$ cat src/rtl/kb_pkg.sv
// kb_pkg: register map, status/control bit positions, scan-code constants and filter states
package kb_pkg;
  localparam logic REG_DATA = 1'b0;
  localparam logic REG_STATUS = 1'b1;
  localparam int ST_NEMPTY = 0;
  localparam int ST_FULL = 1;
  localparam int ST_OVF = 2;
  localparam int ST_PERR = 3;
  localparam int CTL_IEN = 0;
  localparam int CTL_OVF_CLR = 2;
  localparam int CTL_PERR_CLR = 3;
  localparam int CTL_FLUSH = 7;
  localparam logic [7:0] SC_BREAK = 8'hF0;
  localparam logic [7:0] SC_EXT = 8'hE0;
  typedef enum logic [1:0] {F_IDLE, F_GOT_F0, F_DROP} filt_state_t;
  function automatic logic [3:0] sat4(input int unsigned c);
    return c > 15 ? 4'hF : c[3:0];
  endfunction
endpackage

$ cat src/rtl/kb_sync_fifo.sv
// kb_sync_fifo: synchronous FIFO storage with pointers, occupancy count, push/pop/flush
module kb_sync_fifo #(
  parameter int DEPTH_LOG2 = 3,
  parameter int W = 8
) (
  input  logic                  clk,
  input  logic                  rst_n,
  input  logic                  push,
  input  logic                  pop,
  input  logic                  flush,
  input  logic [W-1:0]          din,
  output logic [W-1:0]          head,
  output logic [DEPTH_LOG2:0]   count,
  output logic [DEPTH_LOG2:0]   count_nx,
  output logic                  full,
  output logic                  empty
);
  localparam int DEPTH = 1 << DEPTH_LOG2;
  localparam int CW = DEPTH_LOG2 + 1;
  localparam int PW = DEPTH_LOG2;
  logic [W-1:0] mem [DEPTH];
  logic [PW-1:0] rd_ptr, wr_ptr;
  logic push_ok, pop_ok;
  assign full = count == CW'(DEPTH);
  assign empty = count == '0;
  assign pop_ok = pop & ~empty;
  // a pop in the same cycle frees the slot, so a full FIFO still accepts the push
  assign push_ok = push & (~full | pop_ok);
  assign count_nx = flush ? '0 : count + CW'(push_ok) - CW'(pop_ok);
  assign head = mem[rd_ptr];
  always_ff @(posedge clk or negedge rst_n)
    if (!rst_n) begin
      rd_ptr <= '0;
      wr_ptr <= '0;
      count <= '0;
    end else begin
      rd_ptr <= flush ? '0 : rd_ptr + PW'(pop_ok);
      wr_ptr <= flush ? '0 : wr_ptr + PW'(push_ok);
      count <= count_nx;
    end
  always_ff @(posedge clk)
    if (push_ok & ~flush) mem[wr_ptr] <= din;
endmodule

$ cat src/rtl/kb_fifo_ctrl.sv
// kb_fifo_ctrl: PS/2 scan-code FIFO with Z180 DATA/STATUS register window and active-low INT
// Optional break-code filter enabled by defining KB_BREAK_FILTER_EN.
import kb_pkg::*;
module kb_fifo_ctrl #(
  parameter int DEPTH_LOG2 = 3,
  parameter int IRQ_THRESH = 1
) (
  input  logic       CLK,
  input  logic       RST,
  input  logic       rx_valid,
  input  logic [7:0] rx_data,
  input  logic       rx_perr,
  input  logic       SEL,
  input  logic       A0,
  input  logic       IOREQ,
  input  logic       R,
  input  logic       W,
  input  logic [7:0] D_in,
  output logic [7:0] D_out,
  output logic       D_oe,
  output logic       INT
);
  logic rd_acc, wr_acc, rd_q, wr_q, a0_q;
  logic [7:0] d_q, head, status;
  logic pop, wr_commit, flush, keep, full, empty;
  logic ovf, perr, ien, ovf_nx, perr_nx, ien_nx, int_nx;
  logic [DEPTH_LOG2:0] count, count_nx;
  assign rd_acc = ~SEL & ~IOREQ & ~R;
  assign wr_acc = ~SEL & ~IOREQ & ~W;
  always_ff @(posedge CLK or negedge RST)
    if (!RST) begin
      rd_q <= 1'b0;
      wr_q <= 1'b0;
      a0_q <= 1'b0;
      d_q <= '0;
      ovf <= 1'b0;
      perr <= 1'b0;
      ien <= 1'b0;
      INT <= 1'b1;
    end else begin
      rd_q <= rd_acc;
      wr_q <= wr_acc;
      if (rd_acc | wr_acc) a0_q <= A0;
      if (wr_acc) d_q <= D_in;
      ovf <= ovf_nx;
      perr <= perr_nx;
      ien <= ien_nx;
      INT <= ~int_nx;
    end
  // actions fire once, on the falling edge of the sampled access
  assign pop = rd_q & ~rd_acc & (a0_q == REG_DATA);
  assign wr_commit = wr_q & ~wr_acc & (a0_q == REG_STATUS);
  assign flush = wr_commit & d_q[CTL_FLUSH];
  always_comb begin
    ien_nx = wr_commit ? d_q[CTL_IEN] : ien;
    ovf_nx = (ovf & ~(wr_commit & d_q[CTL_OVF_CLR])) | (keep & full & ~pop & ~flush);
    perr_nx = (perr & ~(wr_commit & d_q[CTL_PERR_CLR])) | (rx_valid & rx_perr);
    int_nx = ien_nx & ((int'(count_nx) >= IRQ_THRESH) | ovf_nx);
  end
`ifdef KB_BREAK_FILTER_EN
  filt_state_t fs, fs_nx;
  always_ff @(posedge CLK or negedge RST)
    if (!RST) fs <= F_IDLE;
    else fs <= fs_nx;
  always_comb begin
    fs_nx = (fs == F_DROP) ? F_IDLE : fs;
    keep = 1'b0;
    if (rx_valid) begin
      if (rx_perr) fs_nx = F_IDLE;
      else if (fs == F_GOT_F0) fs_nx = F_DROP;
      else begin
        fs_nx = (rx_data == SC_BREAK) ? F_GOT_F0 : F_IDLE;
        keep = (rx_data != SC_BREAK) | (rx_data == SC_EXT);
      end
    end
  end
`else
  assign keep = rx_valid & ~rx_perr;
`endif
  kb_sync_fifo #(.DEPTH_LOG2(DEPTH_LOG2), .W(8)) u_fifo (
    .clk(CLK),
    .rst_n(RST),
    .push(keep),
    .pop(pop),
    .flush(flush),
    .din(rx_data),
    .head(head),
    .count(count),
    .count_nx(count_nx),
    .full(full),
    .empty(empty)
  );
  always_comb begin
    status = '0;
    status[7:4] = sat4(32'(count));
    status[ST_PERR] = perr;
    status[ST_OVF] = ovf;
    status[ST_FULL] = full;
    status[ST_NEMPTY] = ~empty;
  end
  assign D_oe = rd_acc;
  assign D_out = ~rd_acc ? 8'h00 : (A0 == REG_STATUS) ? status : (empty ? 8'h00 : head);
endmodule

$ cat config.mk
export PLATFORM = ihp-sg13g2
export DESIGN_NAME = kb_fifo_ctrl
export DESIGN_NICKNAME = d
export VERILOG_FILES = /design/src/rtl/kb_pkg.sv /design/src/rtl/kb_sync_fifo.sv /design/src/rtl/kb_fifo_ctrl.sv
export SDC_FILE = /design/constraint.sdc
export NUM_CORES = 1
export LEC_CHECK = 0
export BUFFER_PORTS_ARGS = -buffer_cell sg13g2_buf_2
export CORE_AREA = 22 22 164 132
export DETAILED_ROUTE_END_ITERATION = 8
export DIE_AREA = 0 0 186 154
export PLACE_DENSITY = 0.7
export SYNTH_ARGS = -nofsm -noshare
export SYNTH_HDL_FRONTEND = slang
export SYNTH_SLANG_ARGS = --single-unit
$ cat constraint.sdc
create_clock -name CLK -period 1.8 [get_ports CLK]
set_input_delay 0.27 -clock CLK [delete_from_list [all_inputs] [get_ports CLK]]
set_output_delay 0.27 -clock CLK [all_outputs]
set_load 0.01 [all_outputs]
## Word level (Yosys, flattened, before mapping)

Memory sizes are Yosys's and may differ from the RTL's.
Cells that the tools add are included.

| cells by class | value |
|---|---|
| magnitude comparators | 1 |
| multiplexer cells | 9 |
| reduce and logical (&&, ||, !) cells | 1 |
| bitwise gates (word level) | 41 |
| equality and inequality tests | 1 |
| add/sub/neg operators | 4 |

Operators by type and width:

| operator | count |
|---|---|
| 8-bit two-way mux | 3 |
| 1-bit AND | 21 |
| 1-bit NOT | 15 |
| 3-bit by 1-bit adder with 3-bit output | 2 |
| 3-bit two-way mux | 2 |
| 1-bit OR | 5 |
| 4-bit by 1-bit adder with 4-bit output | 1 |
| 4-bit == test (second input constant) | 1 |
| 4-bit by 1-bit greater-or-equal comparator with 1-bit output (second input constant) | 1 |
| 4-bit zero test | 1 |
| 4-bit two-way mux | 1 |
| 4-bit by 1-bit subtractor with 4-bit output | 1 |
| 1-bit two-way mux | 3 |

| storage, ports and cells | value |
|---|---|
| logic and storage cells | 69 |
| bits in writable memories | 64 |
| input port bits | 25 |
| register bits | 25 |
| output and inout port bits | 10 |
| memories | 1 |

Memories:

| name | depth | bits a word | rd ports | clocked after memory_dff | write ports | RTL line | RTL |
|---|---|---|---|---|---|---|---|
| u_fifo.mem | 8 | 8 | 1 | 0 | 1 | kb_sync_fifo.sv:21 | `logic [W-1:0] mem [DEPTH];` |

## Logic depth before layout (Yosys ltp)

Gate-level depths: netlist of run 1.

| logic depth | value |
|---|---|
| depth in word-level cells | 16 |
| gate-level depth with buffers | 8 |
| gate-level depth less buffers | 7 |

## By module

From an unflattened synthesis of run 1, not the netlist that was laid out.

| unflattened totals | value |
|---|---|
| cell total of the unflattened synthesis | 312 |
| area, all modules | 7,500.4 µm² |

Modules (own cells, without submodules):

| module | times used | area an instance (µm²) | cells an instance |
|---|---|---|---|
| kb_sync_fifo | 1 | 6,459.2 | 249 |
| kb_fifo_ctrl | 1 | 1,041.2 | 63 |

## Worst setup path after synthesis of run 1

Ideal clock, no wire load.

| path | value |
|---|---|
| kind | input to register |
| start point | in SEL |
| end point | mem u_fifo.mem[0][0] |
| data required time | 1,678 ps |
| setup time | 122 ps |
| slack | 419 ps |
| stages | 7 |
| path buffers | 1 |
| data arrival time | 1,259 ps |
| cells stage by stage | or3_1 -> buf_8 -> nand2_2 -> a21oi_2 -> nand2b_2 -> nor4_2 -> mux2_1 |

| between the ends | value |
|---|---|
| cells in the longest elaborated chain, start to end | 12 |
| elaborated cells on any way between the ends | 18 |

RTL lines:

| what | RTL line | RTL |
|---|---|---|
| start, declared | kb_fifo_ctrl.sv:13 | `input logic SEL,` |
| 1-bit NOT (*) | kb_fifo_ctrl.sv:28, kb_fifo_ctrl.sv:29 |  |
| 1-bit AND (*) | kb_fifo_ctrl.sv:28, kb_fifo_ctrl.sv:29 |  |
| 1-bit AND | kb_fifo_ctrl.sv:28 | `assign rd_acc = ~SEL & ~IOREQ & ~R;` |
| 1-bit NOT | n/a |  |
| 1-bit AND (2 in a row) | kb_fifo_ctrl.sv:51 | `assign pop = rd_q & ~rd_acc & (a0_q == REG_DATA);` |
| 1-bit AND | kb_sync_fifo.sv:26 | `assign pop_ok = pop & ~empty;` |
| 1-bit OR | kb_sync_fifo.sv:28 | `assign push_ok = push & (~full \| pop_ok);` |
| 1-bit AND | kb_sync_fifo.sv:28 |  |
| 1-bit AND (*) | kb_sync_fifo.sv:42 | `if (push_ok & ~flush) mem[wr_ptr] <= din;` |
| 1-bit two-way mux (*) | kb_sync_fifo.sv:42 |  |
| 1-bit two-way mux (implied by the code) (*) | kb_sync_fifo.sv:42 |  |
| end, declared | kb_sync_fifo.sv:21 |  |

Every way passes the cells marked *; elsewhere a longest branch is shown, timed or not.

## Final worst setup path of run 1

| path | value |
|---|---|
| start point | reg u_fifo.rd_ptr[0] |
| end point | out D_out[5] |

| between the ends | value |
|---|---|
| cells in the longest elaborated chain, start to end | 4 |

RTL lines:

| what | RTL line | RTL |
|---|---|---|
| start, declared | kb_sync_fifo.sv:22 | `logic [PW-1:0] rd_ptr, wr_ptr;` |
| start signal, assigned | kb_sync_fifo.sv:37 | `rd_ptr <= flush ? '0 : rd_ptr + PW'(pop_ok);` |
| memory 8 x 8 bit | n/a |  |
| 8-bit two-way mux (3 in a row) | kb_fifo_ctrl.sv:102 | `assign D_out = ~rd_acc ? 8'h00 : (A0 == REG_STATUS) ? status : (empty ? 8'h00 : head);` |
| end, declared | kb_fifo_ctrl.sv:19 | `output logic [7:0] D_out,` |

Every way passes these cells.

==> impl_results.md, run 1 <==
* Status: finished with violations
* Violations in the final reports: max-fanout violations
* Share of the yosys chip area belonging to registers at 56.3%
* Transition at the pin with the smallest max-transition slack at between 0.6 and 0.7 ns
* Number of hold buffers added after CTS at 0
* Clock share of power at 25.8%
* Most instantiated library cell after synthesis: sg13g2_dfrbpq_1
* Synth Area per Inst at around 24 sq um
* Routed via count divided by cell count at between 5 and 6
* Pin count of the biggest net entering global routing at 17
* Minimum period implied by the final worst setup slack at 1.65 ns
* Setup Crit Path Kind: reg2out
* Die footprint at 28600 sq um
* Final WL at between 10000 and 15000 um
* Count of buffers from port buffering at 30
* Number of buffers added by the clock tree synthesis step at 17
* Cell at the root of the clock tree: sg13g2_buf_8
* Count of state elements after synthesis at 85
* P_int at 6.06 mW
* Area leader, netlist: sg13g2_dfrbpq_1
* Upper clock frequency limit at between 600 and 700 MHz
* Count of unique library cells instantiated by Yosys at 34
* GRT overflow at 0
* Reg power frac at 53.6%
* Cell area after technology mapping at 7390 sq um
* Resized Gates After CTS at 0
* Placeable Area at between 10000 and 15000 sq um
* Total Power at 7.57 mW
* Number of antenna violations at the first check in global routing at 0
* Arrival time of data at the critical path endpoint at 1.38 ns
* Residual DRC at 0
* Tapcell Cnt at 0
* Net switching fraction of the power at 20.0%
* Initial Util at between 40 and 50%
* Total negative slack for setup checks at 0 ns
* Dominant synthesized flop cell: sg13g2_dfrbpq_1
* Post-CTS setup repair buffer count at 0
* I/O Pins at 35
* Number of sinks on the clock net at between 80 and 90
* Vias after detailed routing at roughly 2600
* Clock buffer depth at 2
* # H-tree levels at 4
* Antenna diodes at 0
* First-iteration detailed-routing DRC count at 111
* Routability congestion estimate from global placement at 0.471
* DIE WIDTH at between 150 and 200 um
* Class of the worst hold path: in2reg
* Final max-slew violation count at 0
* Vias in the first global route at just under 3000
* Number of hold-slack violations in the final timing report at 0
* Slew headroom at 75.7%
* Skew final at 0.00399 ns
* TritonCTS clock tree: done
* Wire length of the first global-routing pass at 19100 um
* Synth top area cells: sg13g2_dfrbpq_1, sg13g2_mux2_1, sg13g2_mux4_1
* Warnings, synthesis at 1
* Layout-stage area growth over the synthesis result at 21.6%
* Launching element type of the critical path: flip-flop
* Nets@finish at 452
* Chip Height at 154 um
* List of most frequent post-synthesis cells: sg13g2_dfrbpq_1, sg13g2_mux2_1, sg13g2_nor2_1
* Required time at the worst-slack endpoint at 1.53 ns
* # rows at 28
* Crit path max fanout at 7
* HPWL Detailed at 9040 um
* Psw at 1.51 mW
* Gate power share at approximately a fifth
* Share of the cycle needed by the critical path after routing at 91.4%
* Insertion delay of the later-clocked pin in the worst-skew pair at 0.30 ns
* Number of routed nets with antenna violations at 0
* Unrepaired setup endpoints after global routing: no
* Power Dens Cells at 842 nW/um^2
* Fraction of synthesized cell area taken by the top area cell type at 56.3%
* Cell count after synthesis at 306
* Leak Pwr at 443 nW
* MaxCap Viol Count at 0
* Total setup violations reported at the end of the flow at 0
* Kind of capture point of the worst setup path: primary output
* Max-fanout violation count at 1
* Wire length per cell at 28.1 um
* Worst IR drop on VDD at 5.62 mV
* CTS clk-pin slew, worst paths at 0.03 ns
* Count of TritonRoute iterations in the first routing pass at 4
* Global-route usage over all layers at 6.03%
* Ratio of cells with drive above 1 in the final layout at 15.6%
[worst paths after layout]
kind	startpoint	to	slack, ns	depth (start not counted)
max	u_fifo.rd_ptr[0]	D_out[5]	0.15	6
min	D_in[7]	d_q[7]	0.15	3
max reg2reg	u_fifo.count[0]	u_fifo.mem[1][0]	0.18	6
min reg2reg	u_fifo.mem[4][2]	u_fifo.mem[4][2]	0.32	1
max in group asynchronous	RST	perr	1.30	2
min in group asynchronous	RST	ien	0.20	1
[sequential cells by signal, summed over array words and instances, names as in the netlist]
| register | cells |
|---|---|
| INT | 1 |
| a0_q | 1 |
| d_q | 4 |
| ien | 1 |
| ovf | 1 |
| perr | 1 |
| rd_q | 1 |
| u_fifo.count | 4 |
| u_fifo.mem | 64 |
| u_fifo.rd_ptr | 3 |
| u_fifo.wr_ptr | 3 |
| wr_q | 1 |
[cells by family after synthesis]
logic type                after synthesis  share of synthesized area [%]
DFF                                    85                           56.3
xor gates and xnor gates                8                           1.57
AOI/OAI and AO/OA                      28                           4.00
muxes                                  91                           26.7
buffers and inverters                  21                           2.16
other                                   1                         0.0982
and+or+nand+nor                        72                           9.20
[routing by layer]
layer	up-vias	wire (um)	GRT usage, %
Metal1	1380	-	-
Metal3	25	5900	10.7
Metal4	0	116	0
Metal2	1182	6220	13.7
Metal5	-	0	0
[worst max-delay path, cell delays in order (launching register included)]
cell and delay [ns]:
sg13g2_dfrbpq_1 0.24, sg13g2_buf_4 0.19, sg13g2_mux4_1 0.26, sg13g2_mux2_1 0.16, sg13g2_a22oi_1 0.09, sg13g2_nor2_1 0.05
sg13g2_buf_2 0.09
[per-stage QoR]
| step | area [sq um] | util [%] | std cells | hold WS [ns] | worst slack, ns |
|---|---|---|---|---|---|
| after floorplan | 7850 | - | 369 | 0.287 | 0.419 |
| after global placement | 8180 | 54.6 | 408 | 0.308 | 0.186 |
| after detailed placement | 8180 | 54.6 | 408 | 0.311 | 0.170 |
| after CTS | 8990 | 60.0 | 436 | 0.133 | 0.115 |
| after global routing | 8990 | 60.0 | 436 | 0.135 | 0.0461 |
| final | 8990 | 60.0 | 436 | 0.145 | 0.155 |
[final cells by class]
cell class,instances,area (sq um)
timing repair buffer,52,450
sequential,85,4160
inverter,8,43.5
tie,64,464
fill,711,5990
multi-input combinational,199,3060
clock inverter,11,59.9
clock buffer,17,749
[layout by cell type (no fill, tap or decap), types with 9 or more instances in the layout]
cell type,netlist,layout
sg13g2_a21oi_1,11,11
sg13g2_dfrbpq_1,85,85
sg13g2_nor2_1,19,19
sg13g2_inv_1,8,19
sg13g2_buf_16,0,16
sg13g2_buf_2,3,36
sg13g2_a22oi_1,9,9
sg13g2_mux4_1,16,16
sg13g2_mux2_1,75,75
sg13g2_buf_1,9,15
sg13g2_tiehi,1,64
[power by group through the flow]
| stage | Sequential (mW) | Combinational, mW | Clock, mW |
|---|---|---|---|
| after floorplan | 3.91 | 1.33 | 0 |
| after global placement | 4.05 | 1.54 | 0 |
| after detailed placement | 4.08 | 1.55 | 0 |
| after CTS | 4.06 | 1.58 | 1.98 |
| after global routing | 4.12 | 1.69 | 2.05 |
| final | 4.06 | 1.56 | 1.95 |
(Power assumes the default switching activity.)
==> inputs of run 2 (changes only) <==
--- a/config.mk
+++ b/config.mk
@@ -6,10 +6,10 @@
 export NUM_CORES = 1
 export LEC_CHECK = 0
 export BUFFER_PORTS_ARGS = -buffer_cell sg13g2_buf_2
-export CORE_AREA = 22 22 164 132
+export CORE_AREA = 18 18 160 128
 export DETAILED_ROUTE_END_ITERATION = 8
-export DIE_AREA = 0 0 186 154
-export PLACE_DENSITY = 0.7
+export DIE_AREA = 0 0 178 146
+export PLACE_DENSITY_LB_ADDON = 0.15
 export SYNTH_ARGS = -nofsm -noshare
 export SYNTH_HDL_FRONTEND = slang
 export SYNTH_SLANG_ARGS = --single-unit
==> run 2 against run 1 <==
Effect of this change:
- the run still ends with max-fanout violations unresolved
- critical path depth is the same
- die area decreased by 9.3%
- maximum frequency is essentially flat
- design area increased by 0.42%
- largest power group unchanged
- sequential share of layout area down 0.20 points
- cell count rose by 0.69%
- largest cell class unchanged
==> impl_results.md, run 2 (same netlist as run 1, synthesis figures left out) <==
* Nets@finish at 455 (was 452)
* HPWL Detailed at 9100 um (was 9040 um)
* Kind of capture point of the worst setup path: primary output (unchanged)
* First-iteration detailed-routing DRC count at 144 (was 111)
* Placeable Area at 15000 sq um (unchanged)
* Pin count of the biggest net entering global routing at 17 (unchanged)
* # rows at 28 (unchanged)
* Count of buffers from port buffering at 30 (unchanged)
* # H-tree levels at 4 (unchanged)
* Metal3 usage in global routing at 11.9% (was 10.7%)
* Share of the cycle needed by the critical path after routing at 91.5% (was 91.4%)
* Number of hold buffers added after CTS at 0 (unchanged)
* Initial Util at 49.3% (unchanged)
* Class of the worst hold path: in2reg (unchanged)
* Power Dens Cells at 842 nW/um^2 (about the same)
* Vias in the first global route at 2799 (was 2934)
* Psw at 1.54 mW (was 1.51 mW)
* I/O Pins at 35 (unchanged)
* Number of sinks on the clock net at 85 (unchanged)
* Reg power frac at 53.4% (was 53.6%)
* Number of cells after detailed placement at 411 (was 408)
* Status: finished with violations (unchanged)
* Gate power share at 20.8% (was 20.7%)
* Post-layout instance count excluding filler cells at 439 (was 436)
* Leak Pwr at 433 nW (was 443 nW)
* Skew final at 0.00999 ns (was 0.00399 ns)
* Die footprint at 26000 sq um (was 28600 sq um)
* Clock share of power at 25.8% (about the same)
* Post-CTS setup repair buffer count at 0 (unchanged)
* Number of hold-slack violations in the final timing report at 0 (unchanged)
* Global-route track usage on Metal2 at 16.4% (was 13.7%)
* Layout-stage area growth over the synthesis result at 22.2% (was 21.6%)
* Wire length per cell at 28.7 um (was 28.1 um)
* Insertion delay of the later-clocked pin in the worst-skew pair at 0.30 ns (about the same)
* Total negative slack for setup checks at 0 ns (unchanged)
* Required time at the worst-slack endpoint at 1.53 ns (about the same)
* Commonest cells after routing, fill and taps aside: sg13g2_dfrbpq_1, sg13g2_mux2_1, sg13g2_tiehi, sg13g2_buf_2, sg13g2_buf_1 (was sg13g2_dfrbpq_1, sg13g2_mux2_1, sg13g2_tiehi, sg13g2_buf_2)
* Final max-slew violation count at 0 (unchanged)
* Reg with most FFs: u_fifo.mem (unchanged)
* Vias after detailed routing at 2564 (was 2587)
* Ratio of cells with drive above 1 in the final layout at 15.0% (was 15.6%)
* Routed via count divided by cell count at 5.84 (was 5.93)
* Violations in the final reports: max-fanout violations (unchanged)
* Wire length of the first global-routing pass at 19700 um (was 19100 um)
* Slack of the critical path at 0.154 ns (was 0.155 ns)
* Minimum period implied by the final worst setup slack at 1.65 ns (about the same)
* Arrival time of data at the critical path endpoint at 1.38 ns (about the same)
* Residual DRC at 0 (unchanged)
* Antenna diodes at 0 (unchanged)
* GR Layer Usage Metal4 at 0% (unchanged)
* MaxCap Viol Count at 0 (unchanged)
* Unrepaired setup endpoints after global routing: no (unchanged)
* Worst IR drop on VDD at 5.21 mV (was 5.62 mV)
* Count of TritonRoute iterations in the first routing pass at 4 (unchanged)
* CTS clk-pin slew, worst paths at 0.03 ns (about the same)
* Max-fanout violation count at 1 (unchanged)
* Total setup violations reported at the end of the flow at 0 (unchanged)
* Transition at the pin with the smallest max-transition slack at 0.343 ns (was 0.610 ns)
* Slew headroom at 86.3% (was 75.7%)
* P_int at 6.06 mW (about the same)
* GRT overflow at 0 (unchanged)
* Final WL at 12600 um (was 12200 um)
* Cell at the root of the clock tree: sg13g2_buf_8 (unchanged)
* Net switching fraction of the power at 20.2% (was 20.0%)
* Setup WS pre-CTS at 0.246 ns (was 0.170 ns)
* Resized Gates After CTS at 0 (unchanged)
* Registers with the most flip-flops: u_fifo.mem x64, d_q x4, u_fifo.count x4 (unchanged)
* TritonCTS clock tree: done (unchanged)
* DIE WIDTH at 178 um (was 186 um)
* Setup Crit Path Kind: reg2out (unchanged)
* Clock buffer depth at 2 (unchanged)
* Chip Height at 146 um (was 154 um)
* Global route hottest layer: Metal2 (unchanged)
* Global-route usage over all layers at 6.95% (was 6.03%)
* Routability congestion estimate from global placement at 0.449 (was 0.471)
* Number of routed nets with antenna violations at 0 (unchanged)
* Leading cell type in the layout, fill and taps excluded: sg13g2_dfrbpq_1 (unchanged)
* Number of buffers added by the clock tree synthesis step at 17 (unchanged)
* Upper clock frequency limit at 607 MHz (was 608 MHz)
* Number of flip-flops in the largest register at 64 (unchanged)
* Crit path max fanout at 7 (unchanged)
* Launching element type of the critical path: flip-flop (unchanged)
* Number of antenna violations at the first check in global routing at 0 (unchanged)
* Tapcell Cnt at 0 (unchanged)
==> run 2: final cells by class <==
cell class / instances / area, sq um
clock buffers: 17 / 749
tie cells: 64 / 464
flip-flops and latches: 85 / 4160
fillers: 755 / 5950
multi-input cells: 199 / 3060
inverters: 8 / 43.5
repair buffers: 55 / 488
clock inverters: 11 / 59.9
==> run 2: metal layers <==
metal   wire length [um]  share of wire [%]
Metal2              6550                 52
Metal5                 0                  0
Metal4               188                1.5
Metal3              5860                 47
==> run 2: path summary, 6_finish.rpt <==
check | start | end | slack (ns) | cells past startpoint
min reg2reg | u_fifo.mem[5][1] | u_fifo.mem[5][1] | 0.32 | 1
max | u_fifo.rd_ptr[2] | D_out[7] | 0.15 | 6
min in group asynchronous | RST | ien | 0.21 | 1
min | D_in[7] | d_q[7] | 0.15 | 3
max in group asynchronous | RST | perr | 1.12 | 3
max reg2reg | u_fifo.count[2] | u_fifo.mem[1][5] | 0.22 | 7
==> run 2: power by group through the flow <==
stage | clock network [mW] | registers, mW | logic, mW
floorplan | 0 | 3.91 | 1.33
global placement | 0 | 4.07 | 1.54
detailed placement | 0 | 4.09 | 1.56
CTS | 1.99 | 4.07 | 1.58
global route | 2.07 | 4.15 | 1.71
finish | 1.96 | 4.06 | 1.58
==> run 2: through the flow <==
step | utilization [%] | hold slack [ns] | cell area (sq um) | power (mW)
final | 60.3 | 0.150 | 9030 | 7.60
after global routing | 60.3 | 0.144 | 9030 | 7.92
after CTS | 60.3 | 0.136 | 9030 | 7.64
after detailed placement | 54.9 | 0.309 | 8220 | 5.65
after global placement | 54.9 | 0.304 | 8220 | 5.61
after floorplan | - | 0.287 | 7850 | 5.24
==> run 2: critical path, cell delays in order (launching register included) <==
cell and delay [ns]:
sg13g2_dfrbpq_1 0.32, sg13g2_buf_1 0.20, sg13g2_mux4_1 0.12, sg13g2_nand2b_1 0.08, sg13g2_o21ai_1 0.08, sg13g2_a221oi_1 0.16, sg13g2_buf_2 0.13
==> inputs of run 3 (changes only) <==
--- a/config.mk
+++ b/config.mk
@@ -5,10 +5,11 @@
 export SDC_FILE = /design/constraint.sdc
 export NUM_CORES = 1
 export LEC_CHECK = 0
+export ABC_AREA = 1
 export BUFFER_PORTS_ARGS = -buffer_cell sg13g2_buf_2
-export CORE_AREA = 18 18 160 128
+export CORE_AREA = 18 18 164 131
 export DETAILED_ROUTE_END_ITERATION = 8
-export DIE_AREA = 0 0 178 146
+export DIE_AREA = 0 0 182 149
 export PLACE_DENSITY_LB_ADDON = 0.15
 export SYNTH_ARGS = -nofsm -noshare
 export SYNTH_HDL_FRONTEND = slang
==> run 3 against run 2 <==
Effect of this change:
- the flow still finishes with violations (max-fanout violations)
- critical path type unchanged
- flip-flop and latch count unchanged
- first-iteration DRC count increased by 61%
- design area increased by 4.3%
- clock power about the same
- via count increased by 40%
- highest routed layer unchanged
- hold slack got worse by 0.011 ns
- combinational power increased by 14%
==> impl_results.md, run 3 <==
* Power Dens Cells at 822 nW/um^2 (was 842 nW/um^2)
* Area occupied by multi-input gates at 3050 sq um (was 3060 sq um)
* Number of hold buffers added after CTS at 0 (unchanged)
* Gate power share at 23.2% (was 20.8%)
* I/O Pins at 35 (unchanged)
* Fill cell total of the finished layout at 863 (was 755)
* Clock buffer depth at 2 (unchanged)
* Class of the worst hold path: in2reg (unchanged)
* Required time at the worst-slack endpoint at 1.53 ns (about the same)
* Final WL at 14700 um (was 12600 um)
* Cell area after technology mapping at 7810 sq um (was 7390 sq um)
* Cell at the root of the clock tree: sg13g2_buf_8 (unchanged)
* Warnings, synthesis at 1 (unchanged)
* Residual DRC at 0 (unchanged)
* Reg power frac at 51.3% (was 53.4%)
* Number of buffers added by the clock tree synthesis step at 17 (unchanged)
* TritonCTS clock tree: done (unchanged)
* Area leader, netlist: sg13g2_dfrbpq_1 (unchanged)
* Skew final at 0.0106 ns (was 0.00999 ns)
* Insertion delay of the later-clocked pin in the worst-skew pair at 0.30 ns (about the same)
* Psw at 2.00 mW (was 1.54 mW)
* Number of flip-flops in the largest register at 64 (unchanged)
* P_int at 5.74 mW (was 6.06 mW)
* Antenna diodes at 0 (unchanged)
* Minimum period implied by the final worst setup slack at 1.64 ns (was 1.65 ns)
* CTS clk-pin slew, worst paths at 0.03 ns (about the same)
* Util after Layout at 59.1% (was 60.3%)
* Count of unique library cells instantiated by Yosys at 31 (was 34)
* DIE WIDTH at 182 um (was 178 um)
* Total negative slack for setup checks at 0 ns (unchanged)
* Fraction of synthesized cell area taken by the top area cell type at 53.3% (was 56.3%)
* Final max-slew violation count at 0 (unchanged)
* Worst IR drop on VDD at 25.6 mV (was 5.21 mV)
* List of most frequent post-synthesis cells: sg13g2_nand2_1, sg13g2_o21ai_1, sg13g2_dfrbpq_1 (was sg13g2_dfrbpq_1, sg13g2_mux2_1, sg13g2_nor2_1)
* Pin count of the biggest net entering global routing at 17 (unchanged)
* Setup Crit Path Kind: reg2out (unchanged)
* Unrepaired setup endpoints after global routing: no (unchanged)
* Area taken by flip-flops and latches at 4170 sq um (was 4160 sq um)
* Reg with most FFs: u_fifo.mem (unchanged)
* Transition at the pin with the smallest max-transition slack at 0.355 ns (was 0.343 ns)
* Number of hold-slack violations in the final timing report at 0 (unchanged)
* Die footprint at 27100 sq um (was 26000 sq um)
* Synth top area cells: sg13g2_dfrbpq_1, sg13g2_o21ai_1, sg13g2_nand2_1 (was sg13g2_dfrbpq_1, sg13g2_mux2_1, sg13g2_mux4_1)
* Clock share of power at 25.4% (was 25.8%)
* Net switching fraction of the power at 25.9% (was 20.2%)
* Most instantiated library cell after synthesis: sg13g2_nand2_1 (was sg13g2_dfrbpq_1)
* Area after detailed placement at 8600 sq um (was 8220 sq um)
* First-iteration detailed-routing DRC count at 232 (was 144)
* Total Power at 7.74 mW (was 7.60 mW)
* Status: finished with violations (unchanged)
* Max-fanout violation count at 1 (unchanged)
* Share of the cycle needed by the critical path after routing at 90.9% (was 91.5%)
* Nets@finish at 659 (was 455)
* Leading cell type in the layout, fill and taps excluded: sg13g2_nand2_1 (was sg13g2_dfrbpq_1)
* Number of antenna violations at the first check in global routing at 0 (unchanged)
* Count of buffers from port buffering at 30 (unchanged)
* Vias in the first global route at 3702 (was 2799)
* Total setup violations reported at the end of the flow at 0 (unchanged)
* Share of the yosys chip area belonging to registers at 53.3% (was 56.3%)
* Vias after detailed routing at 3601 (was 2564)
* Number of sinks on the clock net at 85 (unchanged)
* Initial Util at 49.0% (was 49.3%)
* Layout-stage area growth over the synthesis result at 20.6% (was 22.2%)
* Resized Gates After CTS at 0 (unchanged)
* Wire length of the first global-routing pass at 23400 um (was 19700 um)
* Chip Height at 149 um (was 146 um)
* Setup WS pre-CTS at 0.292 ns (was 0.246 ns)
* Wire length per cell at 22.8 um (was 28.7 um)
* Violations in the final reports: max-fanout violations (unchanged)
* Registers with the most flip-flops: u_fifo.mem x64, d_q x4, u_fifo.count x4 (unchanged)
* Crit path max fanout at 6 (was 7)
* Tapcell Cnt at 0 (unchanged)
* Ratio of cells with drive above 1 in the final layout at 15.1% (was 15.0%)
* Leak Pwr at 463 nW (was 433 nW)
* # H-tree levels at 4 (unchanged)
* Slack of the critical path at 0.163 ns (was 0.154 ns)
* Global-route usage over all layers at 7.62% (was 6.95%)
* Final cell area excluding filler cells at 9420 sq um (was 9030 sq um)
* Commonest cells after routing, fill and taps aside: sg13g2_nand2_1, sg13g2_o21ai_1, sg13g2_dfrbpq_1, sg13g2_tiehi, sg13g2_inv_1 (was sg13g2_dfrbpq_1, sg13g2_mux2_1, sg13g2_tiehi, sg13g2_buf_2, sg13g2_buf_1)
* GRT overflow at 0 (unchanged)
* Routability congestion estimate from global placement at 0.458 (was 0.449)
* HPWL Detailed at 10900 um (was 9100 um)
* Slew headroom at 85.8% (was 86.3%)
* Dominant synthesized flop cell: sg13g2_dfrbpq_1 (unchanged)
* Count of state elements after synthesis at 85 (unchanged)
* Placeable Area at 15900 sq um (was 15000 sq um)
* Cell count after synthesis at 504 (was 306)
* Synth Area per Inst at 15.5 sq um (was 24.2 sq um)
* Upper clock frequency limit at 611 MHz (was 607 MHz)
* Kind of capture point of the worst setup path: primary output (unchanged)
* Launching element type of the critical path: flip-flop (unchanged)
* Number of routed nets with antenna violations at 0 (unchanged)
* Arrival time of data at the critical path endpoint at 1.37 ns (was 1.38 ns)
* # rows at 29 (was 28)
* Count of TritonRoute iterations in the first routing pass at 4 (unchanged)
* MaxCap Viol Count at 0 (unchanged)
* Post-CTS setup repair buffer count at 0 (unchanged)
* Routed via count divided by cell count at 5.60 (was 5.84)
[run 3: cell count changes after synthesis, moves of 16 or more]
cell | previous run | this run
sg13g2_a21oi_1 | 11 | 29
sg13g2_inv_1 | 8 | 45
sg13g2_mux2_1 | 75 | 1
sg13g2_mux4_1 | 16 | 0
sg13g2_nand2_1 | 7 | 93
sg13g2_nand2_2 | 3 | 20
sg13g2_nand2b_1 | 7 | 25
sg13g2_nand3_1 | 3 | 43
sg13g2_o21ai_1 | 3 | 86
[run 3: power by group through the flow]
| stage | logic (mW) | registers [mW] | clock network [mW] |
|---|---|---|---|
| after global routing | 2.04 | 4.04 | 2.08 |
| final | 1.80 | 3.98 | 1.97 |
| after detailed placement | 1.76 | 3.99 | 0 |
| after CTS | 1.79 | 3.97 | 1.99 |
| after global placement | 1.72 | 3.97 | 0 |
| after floorplan | 1.35 | 3.88 | 0 |
[run 3: final timing paths]
| check | cells past startpoint | startpoint | slack (ns) | endpoint |
|---|---|---|---|---|
| max | 8 | u_fifo.count[2] | 0.16 | D_out[2] |
| min in group asynchronous | 1 | RST | 0.23 | u_fifo.rd_ptr[0] |
| max reg2reg | 11 | a0_q | 0.44 | u_fifo.mem[7][4] |
| min reg2reg | 2 | u_fifo.mem[1][2] | 0.29 | u_fifo.mem[1][2] |
| min | 3 | D_in[2] | 0.14 | d_q[2] |
| max in group asynchronous | 2 | RST | 1.25 | ovf |
[run 3: kinds of logic after synthesis]
kind of cell | Yosys count | synth area share [%]
buf+inv | 75 | 7.60
compound gates | 121 | 14.4
mux | 1 | 0.232
other cells | 1 | 0.0929
flops | 85 | 53.3
xor+xnor | 2 | 0.372
simple gates | 219 | 24.0
[run 3: per-layer routing]
layer   GRT usage [%]  routed length (um)  vias up
Metal1              -                   -     1924
Metal4              0                 311        0
Metal2           18.5                7520     1618
Metal5              0                   0        -
Metal3           12.7                6830       59
[run 3: per-stage QoR]
step                      hold WS [ns]  cells
final                            0.138    643
after global routing             0.109    643
after CTS                        0.131    643
after detailed placement         0.280    615
after global placement           0.276    615
after floorplan                  0.266    567
[run 3: layout make-up]
| class | instances | area share [%] |
|---|---|---|
| timing repair buffer | 71 | 6.45 |
| inverter | 52 | 3.49 |
| tie | 64 | 4.93 |
| sequential | 85 | 44.2 |
| clock buffer | 17 | 7.95 |
| clock inverter | 11 | 0.635 |
| multi-input combinational | 343 | 32.3 |
[run 3: critical path, cell delays in order, from the launching register on]
cell and delay [ns]:
sg13g2_dfrbpq_1 0.25, sg13g2_nor2_2 0.07, sg13g2_nand3_1 0.08, sg13g2_inv_1 0.06, sg13g2_nor2_1 0.06, sg13g2_buf_2 0.15, sg13g2_nand3_1 0.18, sg13g2_a21oi_1 0.11
sg13g2_buf_2 0.10
